--- config.mk ---
export PLATFORM = asap7
export DESIGN_NAME = note_player
export DESIGN_NICKNAME = d
export VERILOG_FILES = /design/src/rtl/note_player.sv
export SDC_FILE = /design/constraint.sdc
export NUM_CORES = 1
export LEC_CHECK = 0
export ABC_AREA = 1
export CAP_MARGIN = 30
export CORE_MARGIN = 2
export CORE_UTILIZATION = 59
export CORNER = WC
export DETAILED_ROUTE_END_ITERATION = 8
export DONT_BUFFER_PORTS = 1
export PLACE_DENSITY = 0.85
export REMOVE_ABC_BUFFERS = 1
export SLEW_MARGIN = 10
export SYNTH_ARGS = -nofsm -noshare
export SYNTH_HDL_FRONTEND = slang
export SYNTH_SLANG_ARGS = --single-unit
--- constraint.sdc ---
# times in ps, capacitances in fF
create_clock -name clk_i -period 1333 [get_ports clk_i]
set_input_delay 199.95 -clock clk_i [delete_from_list [all_inputs] [get_ports clk_i]]
set_output_delay 199.95 -clock clk_i [all_outputs]
set_load 3 [all_outputs]
--- src/rtl/note_player.sv ---
// note_player: melody sequencer and square-wave tone generator.
// Steps a 6-bit note index through 64 slots, one step every TEMPO_DIV cycles.
// The index addresses an external combinational ROM. The divider value the ROM
// returns sets the half-period of audio_o in clock cycles. Divider 0 is a rest.
// Optional feature macro: NOTE_PLAYER_GAP_EN. When it is defined, the tone is
// silenced for the last GAP_CYCLES cycles of every step so that repeated
// notes are heard as separate notes.
module note_player #(
  parameter int BW         = 16,
  parameter int TEMPO_BW   = 24,
  parameter int TEMPO_DIV  = 1800000,
  parameter int GAP_CYCLES = 120000
) (
  input  logic          clk_i,
  input  logic          rst_n_i,
  input  logic          start_i,
  input  logic          stop_i,
  input  logic          loop_i,
  input  logic [BW-1:0] dividerValue_i,
  output logic [5:0]    noteIndex_o,
  output logic          audio_o,
  output logic          busy_o,
  output logic          noteStrobe_o,
  output logic          done_o
);

  typedef enum logic {
    ST_IDLE = 1'b0,
    ST_PLAY = 1'b1
  } state_t;

  localparam logic [TEMPO_BW-1:0] TEMPO_LAST = TEMPO_BW'(TEMPO_DIV - 1);

  // Catch illegal tempo and gap settings at elaboration time.
  if (TEMPO_DIV < 2 || TEMPO_DIV > (2 ** TEMPO_BW) - 1 || GAP_CYCLES >= TEMPO_DIV) begin : g_bad_params
    $error("note_player: TEMPO_DIV or GAP_CYCLES out of range");
  end

  state_t              r_state, w_state_nxt;
  logic [5:0]          r_index, w_index_nxt;
  logic [TEMPO_BW-1:0] r_tempo, w_tempo_nxt;
  logic [BW-1:0]       r_tone,  w_tone_nxt;
  logic                r_audio, w_audio_nxt;
  logic                r_strobe, w_strobe_nxt;
  logic                r_done,  w_done_nxt;

  logic                w_step_end;
  logic                w_gap;
  logic [TEMPO_BW-1:0] w_tempo_inc;

  assign w_step_end  = (r_tempo == TEMPO_LAST);
  assign w_tempo_inc = r_tempo + TEMPO_BW'(1);

  // The gap test uses the incremented tempo so that audio_o is already low in
  // the first cycle whose tempo count reaches TEMPO_DIV - GAP_CYCLES.
`ifdef NOTE_PLAYER_GAP_EN
  localparam logic [TEMPO_BW-1:0] GAP_START = TEMPO_BW'(TEMPO_DIV - GAP_CYCLES);
  assign w_gap = (w_tempo_inc >= GAP_START);
`else
  assign w_gap = 1'b0;
`endif

  // All state lives in one register bank, which keeps the outputs glitch-free.
  always_ff @(posedge clk_i or negedge rst_n_i) begin
    if (!rst_n_i) begin
      r_state  <= ST_IDLE;
      r_index  <= '0;
      r_tempo  <= '0;
      r_tone   <= '0;
      r_audio  <= 1'b0;
      r_strobe <= 1'b0;
      r_done   <= 1'b0;
    end else begin
      // NOTE: non-blocking assignments make every register sample the
      // pre-edge values, whatever order these lines are written in.
      r_state  <= w_state_nxt;
      r_index  <= w_index_nxt;
      r_tempo  <= w_tempo_nxt;
      r_tone   <= w_tone_nxt;
      r_audio  <= w_audio_nxt;
      r_strobe <= w_strobe_nxt;
      r_done   <= w_done_nxt;
    end
  end

  // Next-state logic: sequencing, step boundaries and the tone counter.
  always_comb begin
    // NOTE: every output of this block gets a default first. A path that
    // left one unassigned would infer a latch.
    w_state_nxt  = r_state;
    w_index_nxt  = r_index;
    w_tempo_nxt  = r_tempo;
    w_tone_nxt   = r_tone;
    w_audio_nxt  = r_audio;
    w_strobe_nxt = 1'b0;
    w_done_nxt   = 1'b0;

    case (r_state)
      ST_IDLE: begin
        if (start_i && !stop_i) begin
          w_state_nxt  = ST_PLAY;
          w_index_nxt  = '0;
          w_tempo_nxt  = '0;
          w_tone_nxt   = '0;
          w_audio_nxt  = 1'b0;
          w_strobe_nxt = 1'b1;
        end
      end

      ST_PLAY: begin
        if (stop_i) begin
          w_state_nxt = ST_IDLE;
          w_index_nxt = '0;
          w_tempo_nxt = '0;
          w_tone_nxt  = '0;
          w_audio_nxt = 1'b0;
        end else if (w_step_end) begin
          w_tempo_nxt = '0;
          w_tone_nxt  = '0;
          w_audio_nxt = 1'b0;
          if (r_index == 6'd63) begin
            if (loop_i) begin
              w_index_nxt  = '0;
              w_strobe_nxt = 1'b1;
            end else begin
              w_state_nxt = ST_IDLE;
              w_index_nxt = '0;
              w_done_nxt  = 1'b1;
            end
          end else begin
            w_index_nxt  = r_index + 6'd1;
            w_strobe_nxt = 1'b1;
          end
        end else begin
          w_tempo_nxt = w_tempo_inc;
          if (w_gap || dividerValue_i == '0) begin
            w_tone_nxt  = '0;
            w_audio_nxt = 1'b0;
          end else if (r_tone >= dividerValue_i - BW'(1)) begin
            // >= (rather than ==) recovers in one cycle when the divider shrinks.
            w_tone_nxt  = '0;
            w_audio_nxt = ~r_audio;
          end else begin
            w_tone_nxt = r_tone + BW'(1);
          end
        end
      end

      default: begin
        w_state_nxt = ST_IDLE;
        w_index_nxt = '0;
        w_tempo_nxt = '0;
        w_tone_nxt  = '0;
        w_audio_nxt = 1'b0;
      end
    endcase
  end

  assign noteIndex_o  = r_index;
  assign audio_o      = r_audio;
  assign busy_o       = (r_state == ST_PLAY);
  assign noteStrobe_o = r_strobe;
  assign done_o       = r_done;

endmodule

==> results.cfg, run 1 <==
[status]
status = complete, no violations

[global_routing]
grt_max_degree = 51
grt_pass1_vias = 3639
grt_use_total_pct = 6.05
grt_pass1_wl_mm = 1.60
gr-total-overflow = 0

[drt]
drt-total-wl_um = 937
firstDrtPassIters = 4
dr_wl_m4_um = 87
num_vias = 3736
ant_nets = 0
wl_per_cell_um = 1.66
remaining_drc_errors = 0
wl_m3_um = 500
drtIter0Drc = 60
viasPerCell = 6.62
drt-m2-wl_um = 313

[cells_and_area]
final_area_sq_um = 60.9
drive_gt1_share_pct = 14.8
area_growth_pct = 6.47
layout.nets = 514
diodes = 0

[floorplanning]
ioPinCount = 31
start_util_pct = 61.9
die_h_um = 13.8
die_w_um = 13.8
dieArea_sq_um = 192
rows = 35
coreArea_sq_um = 92.4

[synth]
yosysMostFrequentCell = INVx1
yosys.area_share.simple_pct = 33.7
synth_comb_area_leader = simple AND/OR/NAND/NOR gates
ys_seq_elements = 50
post-synth-top-area-fraction_pct = 33.1
synthTopCellsByCount = 67 x INVx1, 54 x NAND2x1, 52 x NOR2x1
ys_async_sr_fraction_pct = 100
synth_largest_area_cell = DFFASRHQNx1
synth_compound_area_share_pct = 19.9
synth_area_leaders = DFFASRHQNx1 33%, NAND2x1 8.3%, NOR2x1 8.0%
syn_area_sq_um = 57.2
synth_adder_area_share_pct = 0.688
syn_area_per_cell_sq_um = 0.127
synth-xor-area-share_pct = 5.35
synth_cell_type_count = 31
yosys_warnings = 1
synth_cells = 451
seq_area_frac_synth_pct = 33.1
ys.flop_type = DFFASRHQNx1

[pwr]
p_per_area_mw_per_mm2 = 1000
pwr-share-clk_pct = 25.2
intPower_uw = 33.5
p_leak_uw = 0.568
p_sw_share_pct = 44.0
ir_drop_v = 0.000422
p_seq_share_pct = 41.9
pwr-share-comb_pct = 33.0
power.switching_uw = 26.8

[cts]
ctsResizeCount = 0
clock_latency_ps = 89
cts_buffers = 5
cts_hold_buf = 0
ctsLongestPathBuffers = 2
cts_setup_buffers = 0
root_buffer = BUFx2
clkSinkCount = 50
htree_levels = 2
clk_pin_slew_ps = 73
cts_tree = built

[flow_run]
drv_cap = 0

[critical_path]
r2r-end = r_tempo[13]$_DFFE_PN0P_
critPathRequiredTime_ps = 1388
path_cells = NOR2x2 > NAND2x2 > NOR2x2 > NAND2x2 > NOR2x2 > XOR2x2 > NOR2x1 > OAI21x1 > NOR2x1 > NAND2x1 > INVx1 > OAI21x1 > INVx2 > AOI21x1
critPathMaxStageDelay_ps = 74
crit_type = in2reg
end_kind = flip-flop
cp.depth = 14
r2r_start = r_tempo[0]$_DFFE_PN0P_
worst_setup_path_start_kind = primary input
cp_slowest_cell = OAI21x1
worstPathArrival_ps = 769
cp_top_family = simple AND/OR/NAND/NOR gates
cp_max_fo = 12
worstRegToRegCells = 8
crit_start = dividerValue_i[0]
rrSetupSlack_ps = 691
crit_path_frequent_cell = NOR2x2
worst-path-buf-inv = 2
critical_path.endpoint = r_tone[15]$_DFFE_PN0P_

[timing]
final-setup-viol-count = 0
finClkSkew_ps = 13.0
max_slew_margin_pct = 32.3
setup_tns_ps = 0
fin_crit_ps = 714
finalHoldViolations = 0
period_share_pct = 53.6
slew_violations = 0
worst_pin_slew_ps = 217
grt_setup_unrepaired = no
max_freq_mhz = 1400

[placed_design]
place_congestion = 0.561
placed_area_sq_um = 60.3
hpwl_um = 770
io_buffer_count = 0

[worst_hold_path]
hold_class = in2async
state kept, by name, summed over array words and instances (netlist names):
name	cells
noteStrobe_o	1
done_o	1
busy_o	1
r_tone	16
noteIndex_o	6
r_tempo	24
audio_o	1
per-layer routing:
layer | vias to the layer above | share of wire, % | track usage (%)
M7 | - | 0 | 0
M4 | 36 | 9.3 | 1.86
M3 | 202 | 53 | 13.7
M2 | 2018 | 33 | 12.2
M6 | 0 | 0 | 0
M1 | 1480 | - | -
M5 | 0 | 3.7 | 1.38
per-stage QoR:
step | setup WS (ps) | power (uW) | util, % | hold slack, ps | instances
floorplan | 579 | 43.8 | - | 86.9 | 486
global placement | 545 | 45.9 | 65.3 | 94.3 | 556
detailed placement | 528 | 46.3 | 65.3 | 95.5 | 556
CTS | 622 | 61.0 | 66.0 | 64.5 | 564
global route | 599 | 63.6 | 66.0 | 55.8 | 564
finish | 619 | 60.9 | 66.0 | 64.8 | 564
power groups by stage:
stage	sequential (uW)	combinational, uW	clock (uW)
2_1_floorplan	25.9	17.9	0
3_3_place_gp	26.1	19.8	0
3_5_place_dp	26.2	20.1	0
4_1_cts	25.5	20.2	15.4
5_1_grt	25.6	21.2	16.7
6_report	25.5	20.1	15.3
how the worst min path moves through the flow:
stage	slack, ps	to	depth (start not counted)	from
finish	65	r_tempo[20]$_DFFE_PN0P_	0	rst_n_i
global route	56	noteStrobe_o$_DFF_PN0_	0	rst_n_i
CTS	65	r_tempo[20]$_DFFE_PN0P_	0	rst_n_i
detailed placement	95	noteIndex_o[5]$_DFFE_PN0P_	1	noteIndex_o[5]$_DFFE_PN0P_
global placement	94	noteIndex_o[5]$_DFFE_PN0P_	1	noteIndex_o[5]$_DFFE_PN0P_
floorplan	87	noteIndex_o[5]$_DFFE_PN0P_	1	noteIndex_o[5]$_DFFE_PN0P_
area by class of cell:
class,instances,area (sq um)
multi-input cells,318,34.1
well taps,70,2.04
clock inverters,3,0.248
inverters,68,2.99
clock buffers,5,0.365
fillers,467,31.4
tie cells,50,2.19
flip-flops and latches,50,19.0
cell usage in the layout, fill, tap and decap left out, types with 2 or more instances in the layout:
master | synthesis | final
AOI211x1 | 7 | 7
NOR2x2 | 6 | 6
AO21x1 | 14 | 14
OA211x2 | 3 | 3
XOR2x2 | 17 | 17
OA21x2 | 4 | 4
MAJx2 | 3 | 3
NOR3x1 | 8 | 8
NAND2x2 | 2 | 2
AND5x1 | 2 | 2
NAND2x1 | 54 | 54
NAND3x1 | 8 | 8
OR4x1 | 2 | 2
DFFASRHQNx1 | 50 | 50
AOI21x1 | 34 | 34
TIEHIx1 | 1 | 50
INVx1 | 67 | 67
BUFx2 | 13 | 5
AND3x1 | 28 | 28
OAI21x1 | 35 | 35
AND4x1 | 4 | 4
INVx4 | 0 | 2
AND2x2 | 26 | 26
NOR2x1 | 52 | 52
OR3x1 | 4 | 4
cells by family after synthesis:
kind of cell,Yosys count
AND/OR/NAND/NOR,198
buffers and inverters,82
adder cells (fa/ha/maj),3
flip-flops,50
AO/OA/AOI/OAI,98
other,1
XOR/XNOR,19
(Power assumes the default switching activity.)
==> run 2, diff against run 1 <==
Clock period 1333 ps to 720 ps, I/O delays scaled along.
==> results.cfg, run 2 (synthesis results as in run 1) <==
[timing]
period_share_pct = 83.9
slew_violations = 0
max_slew_margin_pct = 37.8
holdWs_ps = 4.65
final-setup-viol-count = 0
max_freq_mhz = 1660
worst_pin_slew_ps = 199
setup_tns_ps = 0
finClkSkew_ps = 13.8
finalWorstSetupSlack_ps = 116
finalHoldViolations = 0
fin_crit_ps = 604
grt_setup_unrepaired = no

[critical_path]
path_cells = NOR2x1 > NAND2x1 > NOR2x2 > NAND2x2 > NOR2x2 > XOR2x2 > NOR2x1 > OAI21x1 > NOR2x1 > NAND2x1 > INVx1 > OAI21x1 > BUFx2 > NAND2x1 > NOR2x2
critPathMaxStageDelay_ps = 68
cp_max_fo = 10
worstPathArrival_ps = 667
worst-path-buf-inv = 2
worst_setup_path_start_kind = primary input
cp_slowest_cell = NOR2x2
critPathRequiredTime_ps = 783
crit_type = in2reg
cp_top_family = simple AND/OR/NAND/NOR gates
end_kind = flip-flop

[cells_and_area]
layout.nets = 519
drive_gt1_share_pct = 15.6
largest_reg_flops = 24
diodes = 0
layout.cells.most_common_list = 67 x INVx1, 54 x NAND2x1, 52 x NOR2x1
final_common_cell = INVx1
area_growth_pct = 7.72
top_register = r_tempo

[cts]
ctsLongestPathBuffers = 2
clock_latency_ps = 90
clkSinkCount = 50
cts_buffers = 5
cts_hold_buf = 1
root_buffer = BUFx2
htree_levels = 2
cts_setup_buffers = 0
cts_tree = built
clk_pin_slew_ps = 78

[global_routing]
grt_pass1_wl_mm = 1.55
gr-total-overflow = 0
grt_max_degree = 51
grt_use_total_pct = 5.84
grt_pass1_vias = 3560

[floorplanning]
ioPinCount = 31
die_w_um = 13.8
die_h_um = 13.8
start_util_pct = 61.9
rows = 35
coreArea_sq_um = 92.4
dieArea_sq_um = 192

[drt]
drt-total-wl_um = 922
num_vias = 3774
viasPerCell = 6.63
drtIter0Drc = 63
wl_per_cell_um = 1.62
firstDrtPassIters = 3
ant_nets = 0
remaining_drc_errors = 0
wl_m3_um = 499
drt-m2-wl_um = 318
dr_wl_m4_um = 75

[placed_design]
place_ws_ps = 20.9
io_buffer_count = 0
hpwl_um = 752
place_congestion = 0.566

[pwr]
intPower_uw = 63.5
p_leak_uw = 0.577
p_seq_share_pct = 40.3
power.switching_uw = 52.3
p_sw_share_pct = 44.9
pwr-share-clk_pct = 26.2
p_per_area_mw_per_mm2 = 1890
pwr-share-comb_pct = 33.4
ir_drop_v = 0.00108

[worst_hold_path]
hold_class = in2async

[flow_run]
drv_cap = 0

[status]
status = complete, no violations
-- run 2: cell count changes in the layout (fill, tap and decap cells not counted) --
cell and change:
BUFx8 +1, CKINVDCx5p33 +1, BUFx2 +4, INVx5 +1, INVx4 -2
-- run 2: final cells by class --
class / count / area [sq um]
inverter: 68 / 2.99
clock buffer: 5 / 0.365
timing repair buffer: 5 / 0.467
fill: 482 / 30.7
tie: 50 / 2.19
tap: 70 / 2.04
sequential: 50 / 19.0
multi-input combinational: 318 / 34.1
clock inverter: 3 / 0.496
-- run 2: path summary, 6_finish.rpt --
check	start	depth (start not counted)	slack (ps)	endpoint
max reg2reg	busy_o$_DFF_PN0_	9	116	r_tempo[23]$_DFFE_PN0P_
max in group asynchronous	rst_n_i	1	652	r_tempo[8]$_DFFE_PN0P_
min in group clk_i	start_i	2	28	noteStrobe_o$_DFF_PN0_
min reg2reg	noteIndex_o[5]$_DFFE_PN0P_	1	90	noteIndex_o[5]$_DFFE_PN0P_
max	dividerValue_i[5]	15	116	r_tone[6]$_DFFE_PN0P_
min	rst_n_i	1	5	r_tempo[19]$_DFFE_PN0P_
-- run 2: stage by stage --
step,cells,total power [uW],instance area [sq um],utilization (%)
6_report,569,116,61.6,66.7
4_1_cts,569,117,61.6,66.7
2_1_floorplan,486,80.6,58.3,-
5_1_grt,569,121,61.6,66.7
3_5_place_dp,560,85.9,60.6,65.6
3_3_place_gp,560,85.3,60.6,65.6
-- run 2: metal layers --
layer	track usage, %	part of all wire (%)
M7	0	0
M6	0	0
M5	1.13	3.1
M4	1.57	8.1
M3	13.2	54
M2	12.2	34
-- run 2: power groups by stage --
stage	clock, uW	sequential (uW)	combinational (uW)
after global routing	32.9	47.2	41.1
after CTS	30.7	46.9	39.1
after floorplan	0	47.8	32.8
after global placement	0	48.2	37.1
final	30.6	46.9	38.9
after detailed placement	0	48.3	37.6
==> run 3, diff against run 2 <==
Clock period 720 ps to 580 ps, I/O delays scaled along.
==> results.cfg, run 3 (synthesis results as in run 1) <==
[status]
status = complete, no violations

[cells_and_area]
layout.cells.most_common_list = 67 x INVx1, 54 x NAND2x1, 52 x NOR2x1
fillers = 483
diodes = 0
seq_area_sq_um = 19.0
final_common_cell = INVx1
utilization_pct = 68.3
largest_reg_flops = 24
drive_gt1_share_pct = 18.4
top_register = r_tempo
multi_input_area_sq_um = 34.1
layout.nets = 536
area_growth_pct = 10.2

[cts]
ctsLongestPathBuffers = 2
clock_latency_ps = 94
cts_tree = built
clkSinkCount = 50
root_buffer = BUFx2
cts_buffers = 5
clk_pin_slew_ps = 82
htree_levels = 2

[timing]
fin_crit_ps = 545
slew_violations = 0
holdWs_ps = 8.57
finalWorstSetupSlack_ps = 34.7
period_share_pct = 94.0
finalHoldViolations = 0
max_slew_margin_pct = 65.6
grt_setup_unrepaired = no
max_freq_mhz = 1830
finClkSkew_ps = 13.9
worst_pin_slew_ps = 110
setup_tns_ps = 0
final-setup-viol-count = 0

[drt]
ant_nets = 0
routed.top_layer = M7
wl_per_cell_um = 1.69
viasPerCell = 6.55
wl_m3_um = 525
drtIter0Drc = 58
dr_wl_m4_um = 69
num_vias = 3839
remaining_drc_errors = 0
drt-m2-wl_um = 350
firstDrtPassIters = 3
drt-total-wl_um = 990

[global_routing]
grt_use_total_pct = 6.42
gr-total-overflow = 0
grt_max_degree = 51
grt_pass1_wl_mm = 1.68
grt_pass1_vias = 3705

[flow_run]
drv_cap = 0

[critical_path]
crit_path_frequent_cell = AND2x2
worst_setup_path_start_kind = flip-flop
critPathMaxStageDelay_ps = 127
cp_max_fo = 15
crit_type = reg2reg
crit_start = r_tempo[0]$_DFFE_PN0P_
path_cells = NOR2x1 > AND2x2 > AND2x2 > NAND2x1 > OAI21x1 > AND2x2 > INVx1 > BUFx3 > OA211x2
r2r_start = r_tempo[0]$_DFFE_PN0P_
end_kind = flip-flop
cp_slowest_cell = DFFASRHQNx1
critPathRequiredTime_ps = 668
worstPathArrival_ps = 633

[pwr]
ir_drop_v = 0.00105
p_leak_uw = 0.606
p_per_area_mw_per_mm2 = 2360

[worst_hold_path]
hold_class = in2reg
min_from = loop_i

[floorplanning]
start_util_pct = 61.9
dieArea_sq_um = 192
rows = 35
die_h_um = 13.8
coreArea_sq_um = 92.4
die_w_um = 13.8
ioPinCount = 31

[placed_design]
place_ws_ps = -25.0
place_congestion = 0.576
hpwl_um = 807
io_buffer_count = 0
[run 3: changes by cell type in the layout (fill, tap and decap cells not counted), sizes merged]
| cell | previous run | this run |
|---|---|---|
| BUF | 10 | 27 |
[run 3: area by class of cell]
class | instances | share of cell area [%]
clock buffer | 5 | 0.578
clock inverter | 3 | 0.809
inverter | 68 | 4.74
multi-input combinational | 318 | 54.1
sequential | 50 | 30.1
tap | 70 | 3.24
tie | 50 | 3.47
timing repair buffer | 22 | 3.01
[run 3: stage by stage]
step | cell area (sq um) | power [uW] | std cells
after global placement | 61.7 | 108 | 573
final | 63.1 | 149 | 586
after floorplan | 58.3 | 99.9 | 486
after detailed placement | 61.7 | 109 | 573
after CTS | 62.8 | 148 | 583
after global routing | 63.1 | 155 | 586
[run 3: critical path: cells and delay by family, from the launching register on]
family,cells,cell delay [ps]
compound gates,2,109
simple gates,5,208
flops,1,127
buf+inv,2,92
[run 3: final timing paths]
kind	endpoint	slack, ps	cells past startpoint
max	r_tempo[15]$_DFFE_PN0P_	35	9
min	done_o$_DFF_PN0_	9	3
max reg2reg	r_tempo[15]$_DFFE_PN0P_	35	9
min reg2reg	noteIndex_o[5]$_DFFE_PN0P_	89	1
max in group asynchronous	r_tone[4]$_DFFE_PN0P_	520	2
min in group asynchronous	r_tempo[16]$_DFFE_PN0P_	12	2
[run 3: where the power goes]
part / total (uW) / switching, uW / internal (uW)
logic: 52.3 / 33.6 / 18.1
registers: 58.3 / 4.52 / 53.7
clock network: 38.3 / 28.3 / 9.91
total: 149 / 66.5 / 81.7
[run 3: what timing repair did]
item,in CTS,in global routing
setup buffers,0,2
endpoints found under the hold margin,50,1
setup endpoints to repair,0,13
hold buffers,2,1
[run 3: routing by layer]
metal | track usage (%) | vias up
M7 | 0.179 | -
M6 | 0.0315 | 2
M5 | 1.88 | 2
M4 | 1.43 | 34
M3 | 14.0 | 152
M2 | 13.5 | 2125
M1 | - | 1524
